--- config.mk ---
export PLATFORM = asap7
export DESIGN_NAME = cm0_trace_capture_flat
export DESIGN_NICKNAME = d
export VERILOG_FILES = /design/src/rtl/cm0_trace_capture_if.sv /design/src/rtl/cm0_trace_capture.sv /design/src/flat_wrapper.sv
export SDC_FILE = /design/constraint.sdc
export NUM_CORES = 2
export LEC_CHECK = 0
export BUFFER_PORTS_ARGS = -buffer_cell BUFx2_ASAP7_75t_R
export CAP_MARGIN = 20
export CORE_MARGIN = 1.5
export CORE_UTILIZATION = 63
export CORNER = TC
export CTS_CLUSTER_DIAMETER = 50
export CTS_CLUSTER_SIZE = 30
export DETAILED_ROUTE_END_ITERATION = 8
export PLACE_DENSITY = 0.89
export SLEW_MARGIN = 25
export SYNTH_ARGS = -nofsm -noshare
export SYNTH_HDL_FRONTEND = slang
export SYNTH_SLANG_ARGS = --single-unit
--- constraint.sdc ---
# times in ps, capacitances in fF
create_clock -name HCLK -period 660 [get_ports HCLK]
set_input_delay 99 -clock HCLK [delete_from_list [all_inputs] [get_ports HCLK]]
set_output_delay 99 -clock HCLK [all_outputs]
set_load 10 [all_outputs]
--- src/rtl/cm0_trace_capture_if.sv ---
// Trace stream from the capture FIFO head to the profiling/debug readout path.
// A beat transfers on any rising HCLK where TR_VALID && TR_READY; while TR_VALID is high and
// TR_READY low the producer holds TR_DATA stable. TR_VALID never waits on TR_READY.
interface cm0_trace_capture_if #(
  parameter int DW = 144
);
  logic          TR_VALID;
  logic          TR_READY;
  logic [DW-1:0] TR_DATA;

  modport master (output TR_VALID, output TR_DATA, input TR_READY);
  modport slave  (input TR_VALID, input TR_DATA, output TR_READY);
endinterface

--- src/rtl/cm0_trace_capture.sv ---
// PC/register trace capture: window filter, timestamping, DEPTH-entry FIFO drained
// over a valid/ready stream. Runs on HCLK beside the Cortex-M0 visibility taps.
module cm0_trace_capture #(
  parameter  int NUM_CH = 3,
  parameter  int DEPTH  = 16,
  localparam int DW     = 32 * (NUM_CH + 1) + 16,
  localparam int AW     = $clog2(DEPTH),
  localparam int LW     = AW + 1
) (
  input  logic                   HCLK,
  input  logic                   HRESETn,
  input  logic [31:0]            PC_I,
  input  logic [32*NUM_CH-1:0]   REG_I,
  input  logic                   CFG_EN,
  input  logic [1:0]             CFG_MODE,
  input  logic [31:0]            CFG_LO,
  input  logic [31:0]            CFG_HI,
  cm0_trace_capture_if.master    tr,
  output logic [LW-1:0]          LEVEL,
  output logic [15:0]            DROP_CNT,
  output logic [1:0]             STATE
);

  typedef enum logic [1:0] {
    ST_IDLE    = 2'd0,
    ST_ARMED   = 2'd1,
    ST_RUN     = 2'd2,
    ST_STOPPED = 2'd3
  } state_e;

  state_e          state_q;
  logic [15:0]     ts_q;
  logic [15:0]     drop_q;
  logic [31:0]     pc_prev_q;
  logic            prev_in_win_q;
  logic            first_q;
  logic [AW-1:0]   wr_ptr_q;
  logic [AW-1:0]   rd_ptr_q;
  logic [LW-1:0]   level_q;
  logic [DW-1:0]   mem_q [DEPTH];

  logic            in_win;
  logic            sampling;
  logic            qual;
  logic            capture;
  logic            full;
  logic            empty;
  logic            pop;
  logic            push;
  logic            drop;
  logic            stop_hit;
  logic [LW-1:0]   level_d;
  logic [15:0]     drop_d;
  logic [DW-1:0]   entry;

  always_comb begin
    in_win   = (PC_I >= CFG_LO) && (PC_I <= CFG_HI);
    // ARMED's first in-window cycle is treated as the first RUN sample.
    sampling = (state_q == ST_RUN) || ((state_q == ST_ARMED) && in_win);
    if (CFG_MODE == 2'd1) qual = in_win && !prev_in_win_q;
    else                  qual = in_win && (first_q || (PC_I != pc_prev_q));
    capture  = sampling && qual;
    full     = (level_q == LW'(DEPTH));
    empty    = (level_q == '0);
    pop      = !empty && tr.TR_READY;
    push     = capture && (!full || pop);
    drop     = capture && full && !pop;
    stop_hit = (CFG_MODE == 2'd2) && push && !pop && (level_q == LW'(DEPTH - 1));
    entry    = {ts_q, REG_I, PC_I};

    level_d = level_q;
    case ({push, pop})
      2'b10:   level_d = level_q + LW'(1);
      2'b01:   level_d = level_q - LW'(1);
      default: level_d = level_q;
    endcase

    drop_d = drop_q;
    if (drop && (drop_q != 16'hFFFF)) drop_d = drop_q + 16'd1;
  end

  always_ff @(posedge HCLK or negedge HRESETn) begin
    if (!HRESETn) begin
      state_q       <= ST_IDLE;
      ts_q          <= '0;
      drop_q        <= '0;
      pc_prev_q     <= '0;
      prev_in_win_q <= 1'b0;
      first_q       <= 1'b1;
      wr_ptr_q      <= '0;
      rd_ptr_q      <= '0;
      level_q       <= '0;
    end else begin
      if (push) wr_ptr_q <= wr_ptr_q + AW'(1);
      if (pop)  rd_ptr_q <= rd_ptr_q + AW'(1);
      level_q <= level_d;

      case (state_q)
        ST_IDLE: begin
          // FIFO is deliberately left alone so an earlier capture can still drain.
          if (CFG_EN) begin
            state_q       <= (CFG_MODE == 2'd2) ? ST_ARMED : ST_RUN;
            ts_q          <= '0;
            drop_q        <= '0;
            first_q       <= 1'b1;
            prev_in_win_q <= 1'b0;
          end
        end
        default: begin
          ts_q   <= ts_q + 16'd1;
          drop_q <= drop_d;
          if (state_q != ST_STOPPED) begin
            pc_prev_q     <= PC_I;
            prev_in_win_q <= in_win;
          end
          if (sampling) first_q <= 1'b0;

          if (!CFG_EN)                                state_q <= ST_IDLE;
          else if ((state_q == ST_ARMED) && in_win)   state_q <= ST_RUN;
          else if ((state_q == ST_RUN) && stop_hit)   state_q <= ST_STOPPED;
        end
      endcase
    end
  end

  always_ff @(posedge HCLK) begin
    if (push) mem_q[wr_ptr_q] <= entry;
  end

  assign tr.TR_VALID = !empty;
  assign tr.TR_DATA  = empty ? '0 : mem_q[rd_ptr_q];
  assign LEVEL       = level_q;
  assign DROP_CNT    = drop_q;
  assign STATE       = state_q;

endmodule
--- src/flat_wrapper.sv ---
// flat-port wrapper written by rule: the top's interface ports become plain ports
module cm0_trace_capture_flat 
#(
  parameter  int NUM_CH = 3,
  parameter  int DEPTH  = 16,
  localparam int DW     = 32 * (NUM_CH + 1) + 16,
  localparam int AW     = $clog2(DEPTH),
  localparam int LW     = AW + 1
)
  (HCLK, HRESETn, PC_I, REG_I, CFG_EN, CFG_MODE, CFG_LO, CFG_HI, LEVEL, DROP_CNT, STATE, tr_TR_VALID, tr_TR_DATA, tr_TR_READY);
  cm0_trace_capture_if tr_i ();
  input  logic HCLK;
  input  logic HRESETn;
  input  logic [31:0] PC_I;
  input  logic [32*NUM_CH-1:0] REG_I;
  input  logic CFG_EN;
  input  logic [1:0] CFG_MODE;
  input  logic [31:0] CFG_LO;
  input  logic [31:0] CFG_HI;
  output logic [LW-1:0] LEVEL;
  output logic [15:0] DROP_CNT;
  output logic [1:0] STATE;
  output wire logic [$bits(tr_i.TR_VALID)-1:0] tr_TR_VALID;
  output wire logic [$bits(tr_i.TR_DATA)-1:0] tr_TR_DATA;
  input wire logic [$bits(tr_i.TR_READY)-1:0] tr_TR_READY;
  assign tr_TR_VALID = tr_i.TR_VALID;
  assign tr_TR_DATA = tr_i.TR_DATA;
  assign tr_i.TR_READY = tr_TR_READY;
  cm0_trace_capture #(.NUM_CH(NUM_CH), .DEPTH(DEPTH)) u_core (.HCLK(HCLK), .HRESETn(HRESETn), .PC_I(PC_I), .REG_I(REG_I), .CFG_EN(CFG_EN), .CFG_MODE(CFG_MODE), .CFG_LO(CFG_LO), .CFG_HI(CFG_HI), .tr(tr_i), .LEVEL(LEVEL), .DROP_CNT(DROP_CNT), .STATE(STATE));
endmodule
==> results by group <==
Global route
  – GRT Total Usage: 14.7%
  – GR Overflow Total: 0
  – Global Route M3 Usage: 31.6%
  – Largest net degree at the start of global routing: 158
  – Gr busiest metal: M2
  – Vias in the first global route: 105556
  – M2 Use GR: 34.4%
  – First-pass GRT wire length: 57100 µm
  – M4 Track Usage GR: 3.16%

Power and ir drop
  – Peak VDD IR: 5.79 mV
  – P_leak: 1.60 µW
  – P per Cell Area: 12600 nW/µm²

Worst setup path
  – WP data arrival: 554 ps
  – Worst path bufs/invs: 6
  – R2r setup slk: 50 ps
  – Setup CP Type: reg -> out
  – Crit-path leading delay family: buffers and inverters
  – Crit path max fanout: 75
  – Worst path max stage delay: 66 ps
  – Worst-path cell chain: BUFx6f > BUFx6f > BUFx6f > BUFx10 > AND2x2 > AO21x1 > OA21x2 > OA21x2 > OR3x1 > INVx1 > OA21x2 > BUFx2
  – CP Launch Type: flop
  – Critical path's slowest cell: DFFASRHQNx1
  – CP required: 561 ps
  – Critical path endpoint category: output pin

Timing
  – Worst Hold Slack: 22.5 ps
  – Final-report max-slew violation count: 0
  – RSZ-0062 raised after global routing: true
  – Final min period: 653 ps
  – Final period utilization: 98.9%
  – Setup violators final: 0
  – Setup ws final: 7.05 ps
  – Relative slew slack: 26.1%
  – Worst slew pin tran: 236 ps
  – Final TNS setup: 0 ps
  – Final Skew: 15.8 ps
  – Fmax: 1.53 GHz
  – Final hold vios: 0

Logic synthesis
  – Share of the synthesized area in the top cell type: 40.5%
  – FF+latch count, synth: 2385
  – Syn. warnings: 1
  – Synth Instances: 13266
  – Synth cell types: 44
  – Main flop type after synthesis: DFFHQNx1
  – Post-Syn Area: 1660 µm²
  – Ranking of synthesized cells by area: DFFHQNx1 40%, NAND2x1 9.8%, OA21x2 9.7%, AO21x1 8.3%, OA211x2 6.3%
  – Syn_area_per_cell: 0.125 µm²
  – Sequential share of the synthesized area: 42.3%
  – Most area-hungry cell type in the Yosys netlist: DFFHQNx1
  – Asr flop ratio synth: 3.40%

Layout
  – Area of the multi-input gates: 817 µm²
  – Area Growth Syn to Fin: 2.72%
  – FF+latch area: 703 µm²
  – Share of cells above drive strength 1: 34.3%
  – ANT cells: 0
  – Final Net Count: 13173
  – Most common cell after layout, fill and taps aside: DFFHQNx1
  – # fillers: 11870
  – Final core occ: 65.2%
  – Final Cell Area: 1710 µm²
  – Commonest cells after routing, fill and taps aside: 2304 x DFFHQNx1, 1856 x NAND2x1, 1580 x AO21x1, 1580 x OA21x2, 1087 x INVx1

Routing
  – Routed wl M3: 19000 µm
  – Vias: 116031
  – Post-route antenna net violation count: 0
  – Vias per cell: 8.56
  – Wire length per cell: 2.79 µm
  – 1st-iter DRT viols: 2884
  – DRC errors left: 0
  – Router iterations before antenna repair: 5
  – Final wirelength: 37800 µm
  – WL M2: 12300 µm
  – M4 wire len: 5680 µm

Run
  – Max_cap viols: 0

Place
  – Place WS: 23.4 ps
  – GPL Wtd Cong: 0.578
  – Area post-placement: 1660 µm²
  – DPL Wire Length: 23400 µm
  – PortBufs: 365

Min path
  – Worst hold path class: in -> reg

Floorplan
  – IO Count: 366
  – Die Ht: 54.3 µm
  – CORE AREA: 2620 µm²
  – Row cnt: 189
  – DIE AREA: 2950 µm²
  – Die extent in x: 54.3 µm
  – Starting density of the core: 63.4%

Clocking
  – CTS tree: done
  – Total CTS buffers: 89
  – Sink Count: 2385
  – # H-tree levels: 3
  – Worst-path clk slew: 22 ps
  – Clk Latency, worst-skew pair: 112 ps
  – CTS root buffer: BUFx16f
  – Clock Tree Buf Depth: 3

Outcome
  – Status: complete, no violations
-- final cells by class --
type                       count  share of cell area [%]
inverter                    1090                    2.80
multi-input combinational   8575                    47.9
clock inverter                 3                  0.0530
sequential                  2385                    41.2
tie                           81                   0.208
timing repair buffer         752                    4.54
clock buffer                 104                    2.35
tap                          569                   0.973
-- worst register-to-register path, stage delays in order, from the launching register on --
cell and delay, ps:
DFFASRHQNx1 73, XNOR2x2 42, OR4x1 38, OR5x1 47, OR5x1 49, NAND3x1 22, AO31x2 31, AOI21x1 31
NAND2x1 60, OR5x1 50, BUFx24 37, OA21x2 107
-- cell families after synthesis --
| logic type | Yosys count | synth area share, % |
|---|---|---|
| compound gates | 4293 | 26.1 |
| simple gates | 4188 | 22.2 |
| flops | 2385 | 42.3 |
| buf+inv | 2305 | 8.50 |
| xor+xnor | 85 | 0.823 |
| fa+ha+maj | 9 | 0.0755 |
| other cells | 1 | 0.00263 |
-- metal layers --
metal	vias to the layer above	share of wire (%)
M1	42787	-
M2	63536	33
M3	9083	50
M4	607	15
M5	16	2.1
M6	2	0.061
M7	-	0
-- timing repair --
action | in CTS | in global routing
setup buffers | 4 | 6
resized for setup | 0 | 8
setup endpoints to repair | 144 | 26
hold endpoints to repair | 30 | 0
pin swaps | 1 | 1
hold buffers | 2 | 0
-- flip-flops by register name (all words and copies together) (netlist names) --
register and flops:
u_core.wr_ptr_q 4, u_core.mem_q 2304, u_core.first_q 1, u_core.DROP_CNT 16, u_core.LEVEL 5, u_core.STATE 2, u_core.rd_ptr_q 4, u_core.prev_in_win_q 1
u_core.ts_q 16, u_core.pc_prev_q 32
-- synth_stat cells (23+ instances only) --
master / count
NAND2x1: 1856
INVx1: 1090
AND3x1: 123
BUFx3: 146
AND2x2: 962
OA211x2: 904
DFFASRHQNx1: 81
AND4x1: 23
OR2x2: 39
XNOR2x2: 80
BUFx2: 1031
AOI21x1: 122
BUFx6f: 35
DFFHQNx1: 2304
OA21x2: 1580
NOR2x1: 730
OAI21x1: 55
OR3x1: 413
AO21x1: 1580
-- path summary, 6_finish.rpt --
kind | start | endpoint | depth (start not counted)
setup / recovery | u_core.rd_ptr_q[0] | tr_TR_DATA[97] | 12
hold / removal | CFG_EN | u_core.STATE[1] | 3
setup reg to reg | u_core.pc_prev_q[16] | u_core.mem_q[12][50] | 11
hold reg to reg | u_core.mem_q[10][141] | u_core.mem_q[10][141] | 1
max in group asynchronous | HRESETn | u_core.first_q | 3
min in group asynchronous | HRESETn | u_core.pc_prev_q[22] | 2
-- report_power, final --
| group | internal (µW) | total [µW] | switching (µW) |
|---|---|---|---|
| Clock | 1380 | 2730 | 1360 |
| Sequential | 7180 | 8280 | 1090 |
| Combinational | 5210 | 10500 | 5250 |
| Total | 13800 | 21500 | 7700 |
-- stage by stage --
stage                     power [µW]  instances
final                          21500      13559
after global routing           22000      13559
after CTS                      21300      13548
after detailed placement       18700      13435
after global placement         18600      13435
after floorplan                17300      13346
(Power assumes the default switching activity.)
